## src/rtl/imm_pkg.sv

```systemverilog
// Shared types and opcode constants for the decode-stage immediate generator.
package imm_pkg;

  // Widest supported datapath; entries are stored at this width and trimmed at the ports.
  localparam int XLEN_MAX = 64;

  typedef enum logic [2:0] {
    FMT_R  = 3'd0,
    FMT_I  = 3'd1,
    FMT_SH = 3'd2,
    FMT_S  = 3'd3,
    FMT_B  = 3'd4,
    FMT_U  = 3'd5,
    FMT_J  = 3'd6
  } fmt_e;

  localparam logic [6:0] OP_IMM   = 7'b0010011;
  localparam logic [6:0] OP_IMM32 = 7'b0011011;
  localparam logic [6:0] LOAD     = 7'b0000011;
  localparam logic [6:0] JALR     = 7'b1100111;
  localparam logic [6:0] SYSTEM   = 7'b1110011;
  localparam logic [6:0] STORE    = 7'b0100011;
  localparam logic [6:0] BRANCH   = 7'b1100011;
  localparam logic [6:0] LUI      = 7'b0110111;
  localparam logic [6:0] AUIPC    = 7'b0010111;
  localparam logic [6:0] JAL      = 7'b1101111;
  localparam logic [6:0] OP       = 7'b0110011;
  localparam logic [6:0] OP32     = 7'b0111011;

  typedef struct packed {
    logic [31:0]         instr;
    logic [XLEN_MAX-1:0] pc;
    logic [XLEN_MAX-1:0] imm;
    fmt_e                fmt;
    logic                illegal;
    logic [XLEN_MAX-1:0] target;
  } entry_t;

  // funct3 values 001 (SLLI) and 101 (SRLI/SRAI) select the shift forms of OP-IMM.
  function automatic logic is_shift(input logic [2:0] funct3);
    return (funct3 == 3'b001) || (funct3 == 3'b101);
  endfunction

endpackage

```

## src/rtl/imm_extract.sv

```systemverilog
// Combinational immediate extraction: instruction word to immediate, format and illegal flag.
module imm_extract
  import imm_pkg::*;
#(
  parameter int XLEN    = 32,
  parameter int SHAMT_W = (XLEN == 64) ? 6 : 5
) (
  input  logic [31:0]     instr,
  output logic [XLEN-1:0] imm,
  output fmt_e            fmt,
  output logic            illegal
);

  logic [6:0] opcode;
  logic [2:0] funct3;

  assign opcode = instr[6:0];
  assign funct3 = instr[14:12];

  // Decode the opcode and assemble the sign-extended immediate for its format.
  always_comb begin
    imm     = '0;
    fmt     = FMT_R;
    illegal = 1'b0;
    if (instr[1:0] != 2'b11) begin
      illegal = 1'b1;
    end else begin
      case (opcode)
        OP_IMM: begin
          if (is_shift(funct3)) begin
            imm = XLEN'(instr[20 +: SHAMT_W]);
            fmt = FMT_SH;
          end else begin
            imm = XLEN'($signed(instr[31:20]));
            fmt = FMT_I;
          end
        end
        OP_IMM32: begin
          if (XLEN == 64) begin
            // Word shifts only ever carry a 5-bit shift amount.
            if (is_shift(funct3)) begin
              imm = XLEN'(instr[24:20]);
              fmt = FMT_SH;
            end else begin
              imm = XLEN'($signed(instr[31:20]));
              fmt = FMT_I;
            end
          end else begin
            illegal = 1'b1;
          end
        end
        LOAD, JALR, SYSTEM: begin
          imm = XLEN'($signed(instr[31:20]));
          fmt = FMT_I;
        end
        STORE: begin
          imm = XLEN'($signed({instr[31:25], instr[11:7]}));
          fmt = FMT_S;
        end
        BRANCH: begin
          imm = XLEN'($signed({instr[31], instr[7], instr[30:25], instr[11:8], 1'b0}));
          fmt = FMT_B;
        end
        LUI, AUIPC: begin
          imm = XLEN'($signed({instr[31:12], 12'b0}));
          fmt = FMT_U;
        end
        JAL: begin
          imm = XLEN'($signed({instr[31], instr[19:12], instr[20], instr[30:21], 1'b0}));
          fmt = FMT_J;
        end
        OP: begin
          fmt = FMT_R;
        end
        OP32: begin
          illegal = (XLEN != 64);
        end
        default: begin
          illegal = 1'b1;
        end
      endcase
    end
  end

endmodule

```

## src/rtl/imm_gen_stage.sv

```systemverilog
// Decode-stage immediate generator behind a valid/ready handshake with a 2-entry skid buffer.
module imm_gen_stage
  import imm_pkg::*;
#(
  parameter int XLEN = 32
) (
  input  logic            clk_i,
  input  logic            rst_i,
  input  logic            flush_i,
  input  logic            in_valid_i,
  output logic            in_ready_o,
  input  logic [31:0]     instr_i,
  input  logic [XLEN-1:0] pc_i,
  output logic            out_valid_o,
  input  logic            out_ready_i,
  output logic [31:0]     instr_o,
  output logic [XLEN-1:0] pc_o,
  output logic [XLEN-1:0] imm_o,
  output fmt_e            fmt_o,
  output logic            illegal_o,
  output logic [XLEN-1:0] target_o
);

  logic [XLEN-1:0] dec_imm;
  fmt_e            dec_fmt;
  logic            dec_illegal;
  entry_t          new_entry;
  entry_t          out_q;
  entry_t          skid_q;
  logic            out_v;
  logic            skid_v;

  imm_extract #(.XLEN(XLEN)) u_extract (
    .instr   (instr_i),
    .imm     (dec_imm),
    .fmt     (dec_fmt),
    .illegal (dec_illegal)
  );

  // Package the incoming instruction with its decoded fields and PC-relative target.
  always_comb begin
    new_entry         = '0;
    new_entry.instr   = instr_i;
    new_entry.pc      = XLEN_MAX'(pc_i);
    new_entry.imm     = XLEN_MAX'(dec_imm);
    new_entry.fmt     = dec_fmt;
    new_entry.illegal = dec_illegal;
    new_entry.target  = XLEN_MAX'(pc_i + dec_imm);
  end

  // Output register plus skid register; the skid is only ever filled while the output stalls.
  always_ff @(posedge clk_i or posedge rst_i) begin
    if (rst_i) begin
      out_v  <= 1'b0;
      skid_v <= 1'b0;
      out_q  <= '0;
      skid_q <= '0;
    end else if (flush_i) begin
      out_v  <= 1'b0;
      skid_v <= 1'b0;
    end else if (!out_v || out_ready_i) begin
      if (skid_v) begin
        out_q  <= skid_q;
        out_v  <= 1'b1;
        skid_v <= 1'b0;
      end else if (in_valid_i) begin
        out_q <= new_entry;
        out_v <= 1'b1;
      end else begin
        out_v <= 1'b0;
      end
    end else if (in_valid_i && !skid_v) begin
      skid_q <= new_entry;
      skid_v <= 1'b1;
    end
  end

  assign in_ready_o  = !skid_v;
  assign out_valid_o = out_v;
  assign instr_o     = out_q.instr;
  assign pc_o        = out_q.pc[XLEN-1:0];
  assign imm_o       = out_q.imm[XLEN-1:0];
  assign fmt_o       = out_q.fmt;
  assign illegal_o   = out_q.illegal;
  assign target_o    = out_q.target[XLEN-1:0];

endmodule

```

## config.mk

```make
export PLATFORM = ihp-sg13g2
export DESIGN_NAME = imm_gen_stage
export DESIGN_NICKNAME = d
export VERILOG_FILES = /design/src/rtl/imm_pkg.sv /design/src/rtl/imm_extract.sv /design/src/rtl/imm_gen_stage.sv
export SDC_FILE = /design/constraint.sdc
export NUM_CORES = 1
export LEC_CHECK = 0
export ABC_AREA = 1
export BUFFER_PORTS_ARGS = -buffer_cell sg13g2_buf_1
export CAP_MARGIN = 20
export CORE_MARGIN = 30
export CORE_UTILIZATION = 58
export CTS_CLUSTER_SIZE = 4
export DETAILED_ROUTE_END_ITERATION = 16
export GPL_TIMING_DRIVEN = 0
export HOLD_SLACK_MARGIN = 0.12
export PLACE_DENSITY = 0.83
export SYNTH_ARGS = -nofsm -noshare
export SYNTH_HDL_FRONTEND = slang
export SYNTH_SLANG_ARGS = --single-unit
```

## constraint.sdc

```tcl
create_clock -name clk_i -period 7.9 [get_ports clk_i]
set_input_delay 1.58 -clock clk_i [delete_from_list [all_inputs] [get_ports clk_i]]
set_output_delay 1.58 -clock clk_i [all_outputs]
set_load 0.01 [all_outputs]
```

==> impl_metrics.json, run 1 <==
{
  "grt_usage_pct": 12.9,
  "power.leakage_nw": 906,
  "critPathTopFamily": "simple AND/OR/NAND/NOR gates",
  "synth_top_area_share_pct": 54.2,
  "cap_violations": 0,
  "end_kind": "flop",
  "final_cells": 1905,
  "period_needed_ns": 4.39,
  "cp-start-kind": "input port",
  "critical_path.max_fanout": 4,
  "place_congestion": 0.547,
  "tritoncts": "built",
  "antenna_cells": 0,
  "slew_violations": 0,
  "rows": 53,
  "overflow": 0,
  "ys_seq_elements": 266,
  "portBuffers": 202,
  "synth.distinct_cells": 30,
  "num_vias": 13098,
  "min_path_type": "flop to flop",
  "fmax_mhz": 228,
  "antenna_found_initial": 0,
  "cpPeakStageDelay_ns": 0.23,
  "fin_crit_sh_pct": 55.6,
  "cts.htree.levels": 4,
  "cts_hold_buf": 0,
  "cts.repair.resized": 0,
  "mostFrequentLayoutCell": "buf_1",
  "die_area_sq_um": 69500,
  "finalPower_mw": 5.07,
  "postCtsSetupRepairBufs": 0,
  "synth_ff_type": "dfrbpq_1",
  "detail_route.first_pass.iterations": 4,
  "drt_iter0_drc": 1073,
  "violations": "max-fanout violations",
  "ys_top_cells_by_area": "dfrbpq_1, o21ai_1, nand2_1",
  "worst_ir_drop_vdd_v": 0.00395,
  "path_common_cell": "nand2_2",
  "hpwl_microns": 51400,
  "grt_pass1_wl_microns": 101000,
  "area_delta_synth_final_pct": 28.2,
  "clk_pin_slew_ns": 0.02,
  "synthesis.area_sq_um": 24000,
  "utilization_pct": 75.7,
  "setup_viol": 0,
  "worst-path-buf-inv": 3,
  "status": "finished, violations left",
  "final_nets": 1962,
  "io_pins": 203,
  "ctsLongestPathBuffers": 3,
  "drv_fanout": 1,
  "wl_microns": 69000,
  "ys_seq_area_share_pct": 54.2,
  "worst_pin_slew_ns": 0.405,
  "tap-cell-count": 0,
  "mostFrequentLayoutCells": "buf_1, dfrbpq_1, o21ai_1",
  "yosys.area.top_type": "dfrbpq_1",
  "dieWidth_microns": 264,
  "whs_ns": 0.291,
  "synthCells": 1479,
  "drc": 0,
  "relSlewSlack_pct": 83.9,
  "yosysWarningCount": 1,
  "arrival_ns": 4.67,
  "dp_cells": 1807,
  "critPathKind": "input port to flop",
  "drive_gt1_share_pct": 9.55,
  "coreArea_sq_um": 40700,
  "pwr_density_cell_nw_per_um2": 164,
  "grt_pass1_vias": 12695,
  "post_drt_via_cell_ratio": 6.88,
  "cts_sinks": 266,
  "avgSynthCellArea_sq_um": 16.2,
  "hold_viol_final": 0,
  "rsz0062_at_grt": "false",
  "start_util_pct": 59.1,
  "clk_latency_ns": 0.40,
  "finalClockSkew_ns": 0.0142,
  "final.setup.tns_ns": 0,
  "ant_nets": 0,
  "cts_buffers": 84,
  "syn-num-nets": 1548,
  "ctsRootBufferMaster": "buf_8",
  "grt_max_degree": 17,
  "die_y_microns": 264,
  "wl_per_cell_microns": 36.2,
  "worstPathRequired_ns": 8.18,
  "cp_slowest_cell": "nand3_1"
}
-- registers in the layout, summed over array words and instances, names as in the netlist --
signal and cells:
fmt_o 3, illegal_o 1, imm_o 32, instr_o 32, out_valid_o 1, pc_o 32, skid_q 132, skid_v 1
target_o 32
-- power by group --
group / internal, mW / switching, mW / total [mW]
logic: 0.168 / 0.253 / 0.421
registers: 2.17 / 0.0976 / 2.27
clock network: 1.77 / 0.610 / 2.38
-- through the flow --
stage / setup WS [ns] / cell area [sq um]
after floorplan: 1.62 / 24000
after global placement: -0.118 / 25500
after detailed placement: 3.36 / 26400
after CTS: 3.61 / 30800
after global routing: 3.31 / 30800
final: 3.51 / 30800
-- layout make-up --
| cell class | instances | area (sq um) |
|---|---|---|
| buffer | 81 | 630 |
| multi-input combinational | 1000 | 9630 |
| timing repair buffer | 328 | 2380 |
| fill | 1573 | 9880 |
| clock inverter | 1 | 7.26 |
| clock buffer | 97 | 4380 |
| inverter | 132 | 744 |
| sequential | 266 | 13000 |
-- cell usage after synthesis, types with 17 or more instances --
cell type,count
nor2_1,126
nand2_1,207
xor2_1,17
o21ai_1,221
dfrbpq_1,266
nand2b_1,18
nand3_1,23
a21o_1,46
a21oi_1,147
buf_1,77
nand2_2,58
inv_1,122
mux2_1,71
-- metal layers --
metal	vias to the layer above	GRT usage [%]	wire (microns)
Metal1	5961	-	-
Metal2	6229	30.7	31600
Metal3	890	20.0	30300
Metal4	18	2.09	6980
Metal5	-	0	113
-- worst paths after layout --
path / cells past startpoint / slack (ns) / startpoint / to
setup / recovery: 37 / 3.51 / instr_i[3] / target_o[31]
hold reg to reg: 2 / 0.29 / skid_q[153] / skid_q[153]
setup reg to reg: 11 / 5.40 / skid_v / imm_o[16]
hold / removal: 2 / 0.29 / skid_q[153] / skid_q[153]
min in group asynchronous: 4 / 1.86 / rst_i / target_o[9]
max in group asynchronous: 6 / 5.37 / rst_i / skid_q[203]
-- cell families after synthesis --
| logic type | count (synthesis) | share of synthesized area, % |
|---|---|---|
| multiplexers | 71 | 5.36 |
| AND/OR/NAND/NOR | 471 | 15.9 |
| buffers and inverters | 213 | 5.72 |
| flip-flops | 266 | 54.2 |
| AO/OA/AOI/OAI | 430 | 17.2 |
| XOR/XNOR | 28 | 1.69 |
-- worst reg2reg max path, stage delays in order, from the launching register on --
cell and delay, ns:
dfrbpq_1 0.16, buf_1 0.22, inv_1 0.30, a21oi_1 0.16, nand2_1 0.08, buf_1 0.26, inv_1 0.19, buf_1 0.18
buf_1 0.25, buf_1 0.18, buf_1 0.25, o21ai_1 0.13
Power figures use the tool's default switching activity.
==> run 2, diff against run 1 <==
--- a/config.mk
+++ b/config.mk
@@ -9,12 +9,12 @@
 export BUFFER_PORTS_ARGS = -buffer_cell sg13g2_buf_1
 export CAP_MARGIN = 20
 export CORE_MARGIN = 30
-export CORE_UTILIZATION = 58
+export CORE_UTILIZATION = 52
 export CTS_CLUSTER_SIZE = 4
 export DETAILED_ROUTE_END_ITERATION = 16
 export GPL_TIMING_DRIVEN = 0
 export HOLD_SLACK_MARGIN = 0.12
-export PLACE_DENSITY = 0.83
+export PLACE_DENSITY = 0.78
 export SYNTH_ARGS = -nofsm -noshare
 export SYNTH_HDL_FRONTEND = slang
 export SYNTH_SLANG_ARGS = --single-unit
==> constraint.sdc (replaced) <==
create_clock -name clk_i -period 3.78 [get_ports clk_i]
set_input_delay 0.756 -clock clk_i [delete_from_list [all_inputs] [get_ports clk_i]]
set_output_delay 0.756 -clock clk_i [all_outputs]
set_load 0.01 [all_outputs]
==> impl_metrics.json, run 2 (synthesis results as in run 1) <==
{
  "end_kind": "flop",
  "power.leakage_nw": 1180,
  "rsz0062_at_grt": "false",
  "largest_register": "skid_q",
  "slew_violations": 0,
  "overflow": 0,
  "drc": 0,
  "worst_ir_drop_vdd_v": 0.00734,
  "portBuffers": 202,
  "cpPeakStageDelay_ns": 0.20,
  "cts_sinks": 266,
  "dieWidth_microns": 275,
  "cap_violations": 0,
  "clk_latency_ns": 0.40,
  "worst_pin_slew_ns": 0.398,
  "cp_slowest_cell": "nor3_1",
  "violations": "max-fanout violations",
  "place_congestion": 0.553,
  "hp-start": "skid_q[208]",
  "path_common_cell": "nand2_2",
  "grt_max_degree": 17,
  "grt_pass1_wl_microns": 96600,
  "finalClockSkew_ns": 0.00969,
  "crit_start": "instr_i[1]",
  "coreArea_sq_um": 45400,
  "area_delta_synth_final_pct": 28.3,
  "ant_nets": 0,
  "detail_route.first_pass.iterations": 5,
  "die_y_microns": 275,
  "start_util_pct": 52.9,
  "die_area_sq_um": 75600,
  "period_needed_ns": 3.49,
  "cts.htree.levels": 4,
  "r2r-start": "skid_v",
  "antenna_cells": 0,
  "finalPower_mw": 10.5,
  "cts.repair.resized": 0,
  "post_drt_via_cell_ratio": 6.61,
  "setup_viol": 0,
  "final_nets": 1965,
  "ctsRootBufferMaster": "buf_8",
  "min_path_type": "flop to flop",
  "tap-cell-count": 0,
  "wl_microns": 66000,
  "io_pins": 203,
  "clk_pin_slew_ns": 0.02,
  "num_vias": 12613,
  "hold_viol_final": 0,
  "drt_iter0_drc": 880,
  "fin_crit_sh_pct": 92.3,
  "grt_usage_pct": 11.2,
  "ctsLongestPathBuffers": 3,
  "worstPathRequired_ns": 4.05,
  "status": "finished, violations left",
  "wl_per_cell_microns": 34.6,
  "rows": 56,
  "mostFrequentLayoutCells": "buf_1, dfrbpq_1, o21ai_1",
  "setup_slack_ns": 0.290,
  "relSlewSlack_pct": 84.1,
  "critPathKind": "input port to flop",
  "hpwl_microns": 51300,
  "largest_reg_flops": 132,
  "pwr_density_cell_nw_per_um2": 342,
  "arrival_ns": 3.76,
  "cp-start-kind": "input port",
  "cts_buffers": 84,
  "grt_pass1_vias": 12558,
  "drv_fanout": 1,
  "fmax_mhz": 286,
  "antenna_found_initial": 0,
  "drive_gt1_share_pct": 9.64,
  "tritoncts": "built",
  "mostFrequentLayoutCell": "buf_1",
  "pre_cts_slack_ns": -0.0296,
  "critical_path.max_fanout": 4
}
-- run 2: changes by cell type in the layout (fill, tap and decap cells not counted) --
cell,before,now
buf_1,405,407
buf_2,1,2
inv_1,122,121
inv_2,9,10
-- run 2: worst max-delay path: cells and delay by family --
family	cells	cell delay (ns)
AO/OA/AOI/OAI	1	0.14
buffers and inverters	2	0.20
AND/OR/NAND/NOR	33	2.66
-- run 2: layout make-up --
cell class              count  area, sq um
clock inverters             1         7.26
fillers                  2054        14600
multi-input cells        1000         9630
plain buffers              81          630
inverters                 132          746
clock buffers              97         4380
repair buffers            331         2400
flip-flops and latches    266        13000
-- run 2: per-stage QoR --
stage | cell area (sq um) | hold WS [ns] | std cells | setup TNS (ns) | util, %
CTS | 30800 | 0.288 | 1906 | 0 | 67.8
global route | 30800 | 0.300 | 1908 | 0 | 67.9
detailed placement | 26400 | 0.281 | 1808 | -0.0430 | 58.2
floorplan | 24000 | 0.268 | 1479 | 0 | -
global placement | 25500 | 0.277 | 1681 | -96.62 | 56.1
finish | 30800 | 0.291 | 1908 | 0 | 67.9
-- run 2: timing repair --
action | CTS | global route
endpoints found under the setup margin | 0 | 1
setup buffers | 0 | 2
hold buffers | 0 | 0
hold endpoints to repair | 0 | 0
-- run 2: power breakdown --
group	internal [mW]	total, mW	switching, mW
registers	4.54	4.73	0.194
clock network	3.69	4.94	1.25
logic	0.351	0.870	0.519
total	8.58	10.5	1.97
-- run 2: final timing paths --
path / to / slack (ns) / depth (start not counted)
worst max-delay path: target_o[31] / 0.29 / 36
max in group asynchronous: pc_o[10] / 2.04 / 7
min in group asynchronous: pc_o[28] / 0.94 / 4
worst max register to register: imm_o[22] / 1.32 / 11
worst min register to register: skid_q[208] / 0.29 / 2
worst min-delay path: skid_q[208] / 0.29 / 2
-- run 2: metal layers --
metal | track usage [%] | wire length, microns
Metal4 | 1.06 | 4490
Metal2 | 26.5 | 31300
Metal3 | 18.2 | 30100
Metal5 | 0 | 69
==> run 3, diff against run 2 <==
--- a/config.mk
+++ b/config.mk
@@ -8,13 +8,16 @@
 export ABC_AREA = 1
 export BUFFER_PORTS_ARGS = -buffer_cell sg13g2_buf_1
 export CAP_MARGIN = 20
+export CELL_PAD_IN_SITES_DETAIL_PLACEMENT = 1
+export CELL_PAD_IN_SITES_GLOBAL_PLACEMENT = 1
 export CORE_MARGIN = 30
-export CORE_UTILIZATION = 52
+export CORE_UTILIZATION = 41
+export CTS_CLUSTER_DIAMETER = 40
 export CTS_CLUSTER_SIZE = 4
 export DETAILED_ROUTE_END_ITERATION = 16
 export GPL_TIMING_DRIVEN = 0
 export HOLD_SLACK_MARGIN = 0.12
-export PLACE_DENSITY = 0.78
+export PLACE_DENSITY_LB_ADDON = 0.1
 export SYNTH_ARGS = -nofsm -noshare
 export SYNTH_HDL_FRONTEND = slang
 export SYNTH_SLANG_ARGS = --single-unit
==> impl_metrics.json, run 3 (synthesis results as in run 1) <==
{
  "die_area_sq_um": 91300,
  "antenna_cells": 0,
  "status": "finished, violations left",
  "rows": 63,
  "cts_sinks": 266,
  "dieWidth_microns": 302,
  "overflow": 0,
  "post_drt_via_cell_ratio": 6.26,
  "rrSetupSlack_ns": 1.22,
  "place_congestion": 0.525,
  "tritoncts": "built",
  "ctsRootBufferMaster": "buf_8",
  "cp_slowest_cell": "a21oi_1",
  "critical_path.max_fanout": 5,
  "largest_register": "skid_q",
  "grt_pass1_wl_microns": 105000,
  "drt_iter0_drc": 555,
  "worstPathRequired_ns": 4.05,
  "finalPower_mw": 10.7,
  "coreArea_sq_um": 57500,
  "min_path_type": "flop to flop",
  "clk_pin_slew_ns": 0.02,
  "ctsLongestPathBuffers": 3,
  "area_delta_synth_final_pct": 29.1,
  "period_needed_ns": 3.44,
  "power.leakage_nw": 1710,
  "io_pins": 203,
  "mostFrequentLayoutCell": "buf_1",
  "final_cells": 1939,
  "cts.htree.levels": 4,
  "critPathKind": "input port to flop",
  "metal4WireLength_microns": 1700,
  "critPathTopFamily": "simple AND/OR/NAND/NOR gates",
  "pwr_density_cell_nw_per_um2": 343,
  "p_clk_share_pct": 47.4,
  "grt_pass1_vias": 13050,
  "finalClockSkew_ns": 0.00659,
  "largest_reg_flops": 132,
  "rsz0062_at_grt": "false",
  "num_vias": 12135,
  "dpl-instance-area_sq_um": 26400,
  "arrival_ns": 3.71,
  "setup_slack_ns": 0.337,
  "drv_fanout": 1,
  "switchingPower_mw": 2.05,
  "grt_max_degree": 17,
  "power.share.switching_pct": 19.2,
  "utilization_pct": 54.0,
  "wl_per_cell_microns": 37.2,
  "fin_crit_sh_pct": 91.1,
  "die_y_microns": 302,
  "setup_viol": 0,
  "cpPeakStageDelay_ns": 0.21,
  "antenna_found_initial": 0,
  "final_nets": 1978,
  "clk_latency_ns": 0.40,
  "dp_cells": 1808,
  "end_kind": "flop",
  "drc": 0,
  "final.setup.tns_ns": 0,
  "violations": "max-fanout violations",
  "cp-start-kind": "input port",
  "stdcell_area_sq_um": 31000,
  "fmax_mhz": 290,
  "detail_route.first_pass.iterations": 5,
  "hpwl_microns": 57500,
  "slew_violations": 0,
  "seqPwrFrac_pct": 44.4,
  "start_util_pct": 41.8,
  "cap_violations": 0,
  "grt_usage_pct": 10.3,
  "worst_ir_drop_vdd_v": 0.00704,
  "worst_pin_slew_ns": 0.417,
  "mostFrequentLayoutCells": "buf_1, dfrbpq_1, o21ai_1",
  "hold_viol_final": 0,
  "path_common_cell": "nand2_2",
  "combPwrFrac_pct": 8.2,
  "portBuffers": 202,
  "wl_metal2_microns": 38100,
  "cts_buffers": 93,
  "whs_ns": 0.284,
  "fillers": 3778,
  "relSlewSlack_pct": 83.4,
  "tap-cell-count": 0,
  "wl_microns": 72200,
  "wl_metal3_microns": 32400,
  "drive_gt1_share_pct": 10.2,
  "p_int_mw": 8.60,
  "worst-path-buf-inv": 3,
  "cts_hold_buf": 0,
  "pre_cts_slack_ns": -0.167,
  "ant_nets": 0,
  "highest_layer": "Metal5"
}
run 3: layout make-up:
cell class	count	area (sq um)	share of cell area, %
clock inverter	28	171	0.550
timing repair buffer	335	2440	7.87
inverter	132	746	2.40
multi-input combinational	1000	9640	31.1
clock buffer	97	4380	14.1
buffer	81	630	2.03
sequential	266	13000	42.0
run 3: worst min-delay path: cells and delay by family, from the launching register on:
kind             cells  cell delay [ns]
AO/OA/AOI/OAI        1             0.04
flip-flops           1             0.17
AND/OR/NAND/NOR      1             0.04
run 3: worst paths after layout:
kind                        startpoint      endpoint  cells after the start
max                         instr_i[3]  target_o[25]                     34
min                        skid_q[135]   skid_q[135]                      2
max reg2reg                     skid_v   instr_o[28]                     10
min reg2reg                skid_q[135]   skid_q[135]                      2
max in group asynchronous        rst_i    skid_q[10]                      7
min in group asynchronous        rst_i  target_o[20]                      4
run 3: per-layer routing:
layer / vias to the layer above / global-route usage (%)
Metal1: 6010 / -
Metal2: 5915 / 25.2
Metal3: 208 / 16.6
Metal4: 2 / 0.284
Metal5: - / 0
run 3: power by group through the flow:
stage,sequential (mW),combinational [mW],clock [mW]
4_1_cts,4.72,0.891,5.06
6_report,4.72,0.874,5.05
5_1_grt,4.76,0.982,5.20
2_1_floorplan,4.77,0.460,0
3_3_place_gp,4.76,0.821,0
3_5_place_dp,4.74,0.878,0
run 3: what timing repair did:
item	in CTS	in global routing
setup endpoints to repair	0	3
gates resized for setup	0	2
setup buffers	0	6
